## src/rtl/fft_pkg.sv

```systemverilog
//------------------------------------------------------------------------------
// fft_pkg
// Declarations shared by the FFT peripheral stages:
//   POWER_W      - width of a magnitude-squared (power) word
//   MAG_W        - width of a magnitude word
//   sqrt_state_t - state encoding of the power_sqrt stage (IDLE/CALC/DONE)
//------------------------------------------------------------------------------
`timescale 1ns/1ps
package fft_pkg;

   localparam int POWER_W = 32;
   localparam int MAG_W   = 16;

   typedef enum logic [1:0] {
      IDLE = 2'd0,
      CALC = 2'd1,
      DONE = 2'd2
   } sqrt_state_t;

endpackage

```

## src/rtl/power_sqrt_sqrt_step.sv

```systemverilog
//------------------------------------------------------------------------------
// sqrt_step
// One digit step of the digit-by-digit integer square root. The step appends
// the next two radicand bits to the partial remainder and tries to subtract
// the trial value (root<<2)|1.
// Ports:
//   rem       - partial remainder in (OUT_W+2 bits)
//   root      - partial root in (OUT_W bits)
//   bits      - next two radicand bits, most significant first
//   rem_next  - partial remainder out
//   root_next - partial root out (one more resolved bit)
//------------------------------------------------------------------------------
`timescale 1ns/1ps
module sqrt_step #(
   parameter int OUT_W = 16
) (
   input  logic [OUT_W+1:0] rem,
   input  logic [OUT_W-1:0] root,
   input  logic [1:0]       bits,
   output logic [OUT_W+1:0] rem_next,
   output logic [OUT_W-1:0] root_next
);

   logic [OUT_W+1:0] rem_sh_s;
   logic [OUT_W+1:0] trial_s;
   logic             fits_s;

   // Trial subtraction for one root bit. The remainder never exceeds 2*root,
   // and root has at most OUT_W-1 bits before the last step, so dropping the
   // top two remainder bits on the shift loses nothing.
   always_comb begin
      rem_sh_s = {rem[OUT_W-1:0], bits};
      trial_s  = {root, 2'b01};
      fits_s   = (rem_sh_s >= trial_s);
      if (fits_s) begin
         rem_next  = rem_sh_s - trial_s;
         root_next = {root[OUT_W-2:0], 1'b1};
      end else begin
         rem_next  = rem_sh_s;
         root_next = {root[OUT_W-2:0], 1'b0};
      end
   end

endmodule

```

## src/rtl/power_sqrt.sv

```systemverilog
//------------------------------------------------------------------------------
// power_sqrt
// Streaming integer square root after the magnitude-squared stage: converts a
// DATA_W-bit power word into an OUT_W = DATA_W/2 bit magnitude, resolving
// BITS_PER_CYCLE root bits per clock. One word is in flight at a time; the
// result sits in a single output register until downstream takes it.
// Ports:
//   i_clk, i_rst_n  - clock, synchronous active-low reset
//   i_data          - radicand (power), DATA_W bits
//   i_data_valid    - upstream word valid
//   o_data_ready    - high only in IDLE and out of reset
//   o_data          - root, OUT_W bits
//   o_data_valid    - result valid, held until i_data_ready
//   i_data_ready    - downstream accepts result
// Build option:
//   POWER_SQRT_ROUND_EN - round to nearest (saturating) instead of floor.
// DATA_W must be even and >= 4; BITS_PER_CYCLE is 1 or 2 and divides OUT_W.
//------------------------------------------------------------------------------
`timescale 1ns/1ps
module power_sqrt
   import fft_pkg::*;
#(
   parameter int DATA_W         = POWER_W,
   parameter int BITS_PER_CYCLE = 1
) (
   input  logic                i_clk,
   input  logic                i_rst_n,
   input  logic [DATA_W-1:0]   i_data,
   input  logic                i_data_valid,
   output logic                o_data_ready,
   output logic [DATA_W/2-1:0] o_data,
   output logic                o_data_valid,
   input  logic                i_data_ready
);

   localparam int OUT_W  = DATA_W / 2;
   localparam int REM_W  = OUT_W + 2;
   localparam int ITERS  = OUT_W / BITS_PER_CYCLE;
   localparam int ITER_W = $clog2(ITERS + 1);
   localparam int SH_W   = 2 * BITS_PER_CYCLE;

   sqrt_state_t       state_r;
   logic [DATA_W-1:0] rad_r;
   logic [OUT_W-1:0]  root_r;
   logic [REM_W-1:0]  rem_r;
   logic [ITER_W-1:0] iter_r;
   logic [OUT_W-1:0]  o_data_r;
   logic              o_data_valid_r;

   logic [REM_W-1:0]  rem_a_s;
   logic [OUT_W-1:0]  root_a_s;
   logic [REM_W-1:0]  rem_fin_s;
   logic [OUT_W-1:0]  root_fin_s;
   logic [OUT_W-1:0]  result_s;

   // First digit step always consumes the top two radicand bits.
   sqrt_step #(.OUT_W(OUT_W)) u_step0 (
      .rem       (rem_r),
      .root      (root_r),
      .bits      (rad_r[DATA_W-1 -: 2]),
      .rem_next  (rem_a_s),
      .root_next (root_a_s)
   );

   if (BITS_PER_CYCLE == 2) begin : g_two_steps
      sqrt_step #(.OUT_W(OUT_W)) u_step1 (
         .rem       (rem_a_s),
         .root      (root_a_s),
         .bits      (rad_r[DATA_W-3 -: 2]),
         .rem_next  (rem_fin_s),
         .root_next (root_fin_s)
      );
   end else begin : g_one_step
      assign rem_fin_s  = rem_a_s;
      assign root_fin_s = root_a_s;
   end

`ifdef POWER_SQRT_ROUND_EN
   // Round to nearest: n >= (r+0.5)^2 reduces to rem > root for integers;
   // an all-ones root saturates instead of wrapping.
   always_comb begin
      if ((rem_fin_s > {2'b00, root_fin_s}) && (root_fin_s != {OUT_W{1'b1}})) begin
         result_s = root_fin_s + {{(OUT_W-1){1'b0}}, 1'b1};
      end else begin
         result_s = root_fin_s;
      end
   end
`else
   assign result_s = root_fin_s;
`endif

   // Control FSM with datapath registers and registered outputs.
   always_ff @(posedge i_clk) begin
      if (!i_rst_n) begin
         state_r        <= IDLE;
         rad_r          <= {DATA_W{1'b0}};
         root_r         <= {OUT_W{1'b0}};
         rem_r          <= {REM_W{1'b0}};
         iter_r         <= {ITER_W{1'b0}};
         o_data_r       <= {OUT_W{1'b0}};
         o_data_valid_r <= 1'b0;
      end else begin
         case (state_r)
            IDLE: begin
               if (i_data_valid) begin
                  rad_r   <= i_data;
                  root_r  <= {OUT_W{1'b0}};
                  rem_r   <= {REM_W{1'b0}};
                  iter_r  <= ITER_W'(ITERS);
                  state_r <= CALC;
               end
            end
            CALC: begin
               rem_r  <= rem_fin_s;
               root_r <= root_fin_s;
               rad_r  <= {rad_r[DATA_W-SH_W-1:0], {SH_W{1'b0}}};
               iter_r <= iter_r - ITER_W'(1);
               if (iter_r == ITER_W'(1)) begin
                  o_data_r       <= result_s;
                  o_data_valid_r <= 1'b1;
                  state_r        <= DONE;
               end
            end
            DONE: begin
               if (i_data_ready) begin
                  o_data_valid_r <= 1'b0;
                  state_r        <= IDLE;
               end
            end
            default: begin
               o_data_valid_r <= 1'b0;
               state_r        <= IDLE;
            end
         endcase
      end
   end

   // Ready depends on state and reset only, never on i_data_ready.
   assign o_data_ready = (state_r == IDLE) && i_rst_n;
   assign o_data       = o_data_r;
   assign o_data_valid = o_data_valid_r;

endmodule

```

## config.mk

```make
export PLATFORM = ihp-sg13g2
export DESIGN_NAME = power_sqrt
export DESIGN_NICKNAME = d
export VERILOG_FILES = /design/src/rtl/fft_pkg.sv /design/src/rtl/power_sqrt_sqrt_step.sv /design/src/rtl/power_sqrt.sv
export SDC_FILE = /design/constraint.sdc
export NUM_CORES = 1
export LEC_CHECK = 0
export CAP_MARGIN = 20
export CORE_MARGIN = 24
export CORE_UTILIZATION = 40
export DETAILED_ROUTE_END_ITERATION = 12
export DONT_BUFFER_PORTS = 1
export SYNTH_ARGS = -nofsm -noshare
export SYNTH_HDL_FRONTEND = slang
export SYNTH_SLANG_ARGS = --single-unit
```

## constraint.sdc

```tcl
create_clock -name i_clk -period 3.4 [get_ports i_clk]
set_input_delay 0.68 -clock i_clk [delete_from_list [all_inputs] [get_ports i_clk]]
set_output_delay 0.68 -clock i_clk [all_outputs]
set_load 0.1 [all_outputs]
```

Word level (Yosys, flattened, before mapping) --
Index checks and enable logic that the tools add are counted.
Word-level totals: register bits after elaboration 88, input bits 36, output and inout bits 18
Operators by class: add/sub/neg operators 2, order comparisons 1, eq/ne operators 6, multiplexer cells 17, bitwise operators 1, reduce and logical (&&, ||, !) cells 7
Operators by type and width (count):
- 16-bit case mux with 2 select lines | 2
- 32-bit case mux with 2 select lines | 1
- 16-bit 2-to-1 mux | 3
- 32-bit 2-to-1 mux | 1
- 18-bit >= comparator | 1
- 16-bit subtractor | 1
- 5-bit case mux with 2 select lines | 1
- 2-bit 2-to-1 mux | 3
- 2-bit inequality test (second input constant) | 3
- 2-bit case mux with 3 select lines | 1
- 3-bit AND reduction | 2
- 5-bit by 1-bit == test with 1-bit output (second input constant) | 1
- 5-bit 2-to-1 mux | 1
- 5-bit by 1-bit subtractor with 5-bit output (second input constant) | 1
- 2-bit AND reduction | 2
- 1-bit 2-to-1 mux | 3
- 1-bit case mux with 3 select lines | 1
- 2-bit by 1-bit == test with 1-bit output (second input constant) | 1
- 2-bit == test (second input constant) | 1
- 2-bit zero test | 1
- 2-bit nonzero test | 1
- 1-bit logical AND | 1
- 1-bit NOT | 1

Depth between registers and ports, before layout --
Gate-level depths: netlist of run 1.
word-level depth 3, gate-level depth with buffers 16, depth with buffers taken out 11

Hierarchy --
A second synthesis of run 1 with hierarchy kept.
Unflattened totals: cells, all modules 617, area total of the unflattened synthesis 9273.2 um2
By module, submodules not included:
- power_sqrt | times used 1, cells each 436, area an instance 7464.3 um2, seq. area each 4409.0 um2
- sqrt_step | times used 1, cells each 181, area an instance 1808.9 um2, seq. area each 0.0 um2

Worst setup path before layout of run 1 --
No wires, ideal clock.
kind input to output, start in i_rst_n, end out o_data_ready, arrival time 1.972 ns, data required time 2.720 ns, setup slack 0.748 ns, cell stages on the path 4, cell sequence buf_1 inv_1 buf_1 nor3_1
On the way: longest elaborated chain between the ends 1
RTL lines:
- from (decl) | line power_sqrt.sv:27 | input logic i_rst_n,
- 1-bit logical AND | line power_sqrt.sv:139 | assign o_data_ready = (state_r == IDLE) && i_rst_n;
- to (decl) | line power_sqrt.sv:30 | output logic o_data_ready,
Every way passes these cells.

Worst setup path after layout of run 1 --
start reg rad_r[30], end reg rem_r[3]
On the way: longest elaborated chain between the ends 3, elaborated cells between the ends (all ways) 4, classes of those cells 1 x add/sub; 1 x order compare; 2 x mux
RTL lines:
- from (decl) | line power_sqrt.sv:43 | logic [DATA_W-1:0] rad_r;
- from (signal assigned) | line power_sqrt.sv:96 | rad_r <= {DATA_W{1'b0}};
- from (signal assigned) | line power_sqrt.sv:106 | rad_r <= i_data;
- from (signal assigned) | line power_sqrt.sv:116 | rad_r <= {rad_r[DATA_W-SH_W-1:0], {SH_W{1'b0}}};
- 16-bit subtractor or 18-bit >= comparator (tied branches) | line power_sqrt_sqrt_step.sv:36, power_sqrt_sqrt_step.sv:34
- 16-bit 2-to-1 mux (*) | line power_sqrt_sqrt_step.sv:35 | if (fits_s) begin
- 16-bit case mux with 2 select lines (*) | line power_sqrt.sv:103 | case (state_r)
- to (signal assigned) | line power_sqrt.sv:98 | rem_r <= {REM_W{1'b0}};
- to (signal assigned) | line power_sqrt.sv:108 | rem_r <= {REM_W{1'b0}};
- to (signal assigned) | line power_sqrt.sv:114 | rem_r <= rem_fin_s;
- to (decl) | line power_sqrt.sv:45 | logic [REM_W-1:0] rem_r;
Mark *: on every way between the ends. The rest lies on a longest branch, timed or not. A chain may end at the register's enable or synchronous reset.

==> metrics, run 1 <==
worst skew pair latency 0.31 ns; gr ovfl total 0; FP Rows 40; cell area after layout 10800 sq um; share of the clock period used by the worst path after layout 0.795; final setup vio count 0; combinational share of power 0.330; GP Congestion 0.497; Yosys reg bits 88; first-pass GRT wire length 29.8 mm; worst-path cell chain or2_1, o21ai_1, a221oi_1, a221oi_1, a221oi_1, nand3_1, nand4_1, a22oi_1, buf_1, buf_1, nor2_2, xnor2_1, o21ai_1; Antenna Nets Post-Route 0; Ys Warns 1; Total Routing Usage GR 0.0616; Avg Synthesized Cell Area 14.8 sq um; max-fanout violation count 1; Root Buffer buf_8; Post-CTS Hold Buffers 0; Initial DRT Pass Iterations 5; clock skew 0.0157 ns; Sequential Power Share 0.415; clock power share 0.255; fmax 0.370 GHz; Fin Setup TNS 0 ns; Layout area overhead 11.7%; via count 4634; Slew Viols, Final 0; post-synthesis sequential area ratio 0.447; drt via density 6.20; Max transition margin 0.810; RSZ-0062 raised after global routing false; worst slack at placement 0.777 ns; Sink Count 88; Hold Worst Slack 0.312 ns; Post-CTS Setup Repair Bufs 0; most frequent cells in the layout nor2_1, dfrbpq_1, tiehi; CP max stage cell o21ai_1; Worst EP arrival 2.87 ns; Worst Path Required 3.56 ns; Post-CTS Resized 0; most frequent CP cell a221oi_1; crit-path max FO 8; port buffer count 0; DRC violations left 0; Hold WC Path Type register to register; ratio of cells with drive above 1 in the final layout 0.0521; max incr delay on CP 0.28 ns; Leak Pwr 835 nW; P per Cell Area 378 nW/um^2; Peak supply drop 0.00490 V; library cells used by synthesis 37; vias in the first global route 4703; DRT iter0 DRCs 357; Internal 0.00287 W; full die area 41300 sq um; DP Area 9970 sq um; clk slew on worst S/H paths 0.03 ns; Primary FF master, synth dfrbpq_1; Sw Ratio 0.295; CP endpoint kind register; P_sw 0.00120 W; Tap Count 0; CP Class register to register; Core Area 23400 sq um; routed len/inst 24.9 microns; status complete, but fails checks; Cells after Synth 651; Worst Path Buf+Inv 2; fin crit period 2.70 ns; Worst Max-Slew Pin Slew 0.477 ns; pin count of the biggest net entering global routing 38; total CTS buffers 17; ANT cells 0; TritonCTS clock tree built; I/O Pins 54; crit path launch type register; commonest non-fill, non-tap cell in the layout nor2_1; crit-path leading delay family compound AO/OA/AOI/OAI gates; post-DP HPWL 14.2 mm; violated checks fanout limit; Setup WS post-layout 0.697 ns; DRT Wirelength 18.6 mm; initial antenna violation count 0; Max Cap Violations 0; nets@finish 778; CTS max path bufs 2; number of H-tree levels 4; Vert. Die Dim 203 microns; final number of hold-violating endpoints 0; Die Wd 203 microns; Starting Density 0.411; Mapped Area 9640 sq um
## registers in the layout (all words and copies together) (netlist names)
signal	flops
state_r	2
rem_r	16
iter_r	5
o_data	16
root_r	16
o_data_valid	1
rad_r	32
## synthesized netlist by cell type, drive strengths merged (9+ instances only)
library cell    n  share of area
a21oi          46          0.044
a221oi         22          0.033
a22oi          27          0.030
and2            9         0.0085
buf            64          0.068
dfrbpq         88           0.45
inv            44          0.025
nand2          30          0.023
nand2b         14          0.013
nor2          106          0.084
nor2b           9         0.0096
nor3           37          0.036
o21ai          72          0.068
or3            13          0.017
xnor2          24          0.036
## metrics by stage
stage,util,std cells,total power [W]
6_report,0.459,748,0.00407
5_1_grt,0.459,748,0.00428
4_1_cts,0.459,748,0.00407
3_5_place_dp,0.425,723,0.00301
3_3_place_gp,0.425,723,0.00297
2_1_floorplan,-,738,0.00301
## path summary, 6_finish.rpt
kind | start | to | slack [ns] | depth (start not counted)
setup / recovery | rad_r[30] | rem_r[3] | 0.70 | 13
setup reg to reg | rad_r[30] | rem_r[3] | 0.70 | 13
hold / removal | rad_r[19] | rad_r[21] | 0.31 | 2
hold reg to reg | rad_r[19] | rad_r[21] | 0.31 | 2
## power groups by stage
stage / Clock [W] / Combinational (W) / Sequential [W]
final: 0.00104 / 0.00134 / 0.00169
after global routing: 0.00110 / 0.00147 / 0.00171
after CTS: 0.00106 / 0.00132 / 0.00169
after detailed placement: 0 / 0.00131 / 0.00171
after global placement: 0 / 0.00127 / 0.00170
after floorplan: 0 / 0.00138 / 0.00163
## per-layer routing
| layer | GRT usage | vias up | routed length (microns) |
|---|---|---|---|
| Metal1 | - | 2391 | - |
| Metal4 | 0.000635 | 6 | 649 |
| Metal3 | 0.100 | 152 | 8340 |
| Metal5 | 0 | - | 19 |
| Metal2 | 0.151 | 2085 | 9630 |
## final cells by class
class	instances	area (sq um)
Clock buffer	17	749
Clock inverter	8	43.5
Fill cell	1433	12700
Inverter	44	240
Multi-Input combinational cell	454	4430
Sequential cell	88	4310
Tie cell	88	639
Timing Repair Buffer	49	356
## worst register-to-register path, stage delays in order, from the launching register on
cell and delay, ns:
dfrbpq_1 0.21, or2_1 0.15, o21ai_1 0.28, a221oi_1 0.19, a221oi_1 0.23, a221oi_1 0.25, nand3_1 0.09, nand4_1 0.11
a22oi_1 0.26, buf_1 0.25, buf_1 0.26, nor2_2 0.09, xnor2_1 0.11, o21ai_1 0.09
## cells by family (layout without fill, tap and decap cells)
logic type,after synthesis,in the layout,synth area share
xor+xnor,26,26,0.0392
buf+inv,108,118,0.0928
simple gates,251,251,0.229
compound gates,173,173,0.183
other cells,1,88,0.000753
mux,4,4,0.00772
flops,88,88,0.447
(Power assumes the default switching activity.)
==> run 2: changes to the inputs <==
--- a/config.mk
+++ b/config.mk
@@ -5,6 +5,7 @@
 export SDC_FILE = /design/constraint.sdc
 export NUM_CORES = 1
 export LEC_CHECK = 0
+export ABC_AREA = 1
 export CAP_MARGIN = 20
 export CORE_MARGIN = 24
 export CORE_UTILIZATION = 40
==> constraint.sdc (replaced) <==
create_clock -name i_clk -period 2.57 [get_ports i_clk]
set_input_delay 0.514 -clock i_clk [delete_from_list [all_inputs] [get_ports i_clk]]
set_output_delay 0.514 -clock i_clk [all_outputs]
set_load 0.1 [all_outputs]
==> metrics, run 2 <==
status complete, but fails checks; violated checks fanout limit; area leader, netlist dfrbpq_1; cell with the most instances after synthesis dfrbpq_1; cell area after layout 9670 sq um; first-pass GRT wire length 23.7 mm; number of H-tree levels 4; post-DP HPWL 11.2 mm; final setup vio count 0; Layout area overhead 16.9%; Sink Count 88; Layout fillers 1183; Worst EP arrival 2.44 ns; fmax 0.440 GHz; Mapped Area 8270 sq um; DRT iter0 DRCs 153; Avg Synthesized Cell Area 15.4 sq um; Hold Path Depth 2; GP Congestion 0.508; most frequent CP cell nand2_2; CP endpoint kind register; nets@finish 680; library cells used by synthesis 26; CP Class register to register; CTS max path bufs 2; Worst Max-Slew Pin Slew 0.469 ns; Antenna Nets Post-Route 0; RSZ-0062 raised after global routing false; initial antenna violation count 0; share of the clock period used by the worst path after layout 0.885; max-fanout violation count 1; Max Cap Violations 0; Post-CTS Resized 0; port buffer count 0; crit-path max FO 8; full die area 36800 sq um; DRT Wirelength 14.6 mm; Slew Viols, Final 0; Total Routing Usage GR 0.0564; max incr delay on CP 0.22 ns; R2R setup slack 0.30 ns; Synth top cells by count dfrbpq_1, a21oi_1, nand2_1; top-area cell type share of the netlist area 0.522; total CTS buffers 17; crit path launch type register; Peak supply drop 0.0195 V; Ys Warns 1; worst skew pair latency 0.30 ns; largest family of logic cells by synthesized area compound AO/OA/AOI/OAI gates; pin count of the biggest net entering global routing 21; Vert. Die Dim 192 microns; worst reg2reg path depth 26; fin crit period 2.27 ns; Max transition margin 0.813; most frequent cells in the layout dfrbpq_1, tiehi, a21oi_1; clock skew 0.00712 ns; Tap Count 0; DP Area 8870 sq um; post-synthesis sequential area ratio 0.522; P per Cell Area 487 nW/um^2; Root Buffer buf_8; FP Rows 37; vias in the first global route 3774; Worst Path Required 2.73 ns; Cells after Synth 536; ANT cells 0; max reg flops 32; gr ovfl total 0; Post-CTS Hold Buffers 0; XOR/XNOR Fraction of Synth Area 0.0281; Hold Worst Slack 0.303 ns; Hold WC Path Type register to register; Leak Pwr 694 nW; Initial DRT Pass Iterations 4; routed len/inst 22.4 microns; Yosys reg bits 88; I/O Pins 54; TritonCTS clock tree built; CP max stage cell dfrbpq_1; mux cell area share after synthesis 0; Compound-Gate Fraction of Synth Area 0.206; Post-CTS Setup Repair Bufs 0; Synth area leaders dfrbpq_1, a21oi_1, a22oi_1; Die Wd 192 microns; drt via density 5.59; Largest Register rad_r; Starting Density 0.412; Core Area 20100 sq um; final number of hold-violating endpoints 0; Pwr Total 0.00470 W; Primary FF master, synth dfrbpq_1; Simple-Gate Fraction of Synth Area 0.170; ratio of cells with drive above 1 in the final layout 0.0508; clk slew on worst S/H paths 0.03 ns; Fin Setup TNS 0 ns; via count 3633; DRC violations left 0
run 2: cell types whose count changed after synthesis, sizes merged, moves of 12 or more:
cell / previous run / this run
nand2: 30 / 70
buf: 64 / 44
o21ai: 72 / 35
nand2b: 14 / 26
nor3: 37 / 4
xnor2: 24 / 12
a21oi: 46 / 82
nor2: 106 / 40
or3: 13 / 0
a22oi: 27 / 44
run 2: worst paths after layout:
| path | endpoint | from |
|---|---|---|
| worst max-delay path | rem_r[1] | root_r[0] |
| worst min-delay path | rad_r[23] | rad_r[21] |
| worst max register to register | rem_r[1] | root_r[0] |
| worst min register to register | rad_r[23] | rad_r[21] |
run 2: layout make-up:
| class | instances | area [sq um] | area share |
|---|---|---|---|
| Inverter | 44 | 245 | 0.0253 |
| Clock buffer | 17 | 749 | 0.0775 |
| Clock inverter | 8 | 43.5 | 0.00451 |
| Multi-Input combinational cell | 359 | 3340 | 0.346 |
| Sequential cell | 88 | 4310 | 0.446 |
| Timing Repair Buffer | 46 | 334 | 0.0345 |
| Tie cell | 88 | 639 | 0.0661 |
run 2: layer usage:
metal / part of all wire / track usage / vias up / wire length (microns)
Metal5: 0 / 0 / - / 0
Metal4: 0.015 / 0.000366 / 0 / 223
Metal3: 0.46 / 0.0928 / 45 / 6680
Metal2: 0.53 / 0.137 / 1568 / 7680
Metal1: - / - / 2020 / -
run 2: where the power goes:
group	total, W	internal [W]	switching, W
registers	0.00218	0.00206	0.000123
logic	0.00116	0.000440	0.000722
clock network	0.00136	0.000940	0.000420
total	0.00470	0.00344	0.00126
run 2: worst max-delay path, delay by kind of cell, from the launching register on:
kind	cells	cell delay, ns
and+or+nand+nor	22	1.45
buffers and inverters	2	0.23
DFF	1	0.22
AOI/OAI and AO/OA	2	0.21
run 2: cell families (layout without fill, tap and decap cells):
kind of cell,count (synthesis),in the layout
buffers and inverters,88,115
AOI/OAI and AO/OA,172,172
DFF,88,88
other,1,88
xor gates and xnor gates,16,16
and+or+nand+nor,171,171
run 2: stage by stage:
| stage | cells | util | worst slack (ns) |
|---|---|---|---|
| after floorplan | 623 | - | 0.399 |
| after global placement | 625 | 0.442 | 0.414 |
| after detailed placement | 625 | 0.442 | 0.310 |
| after CTS | 650 | 0.482 | 0.300 |
| after global routing | 650 | 0.482 | 0.0573 |
| final | 650 | 0.482 | 0.295 |
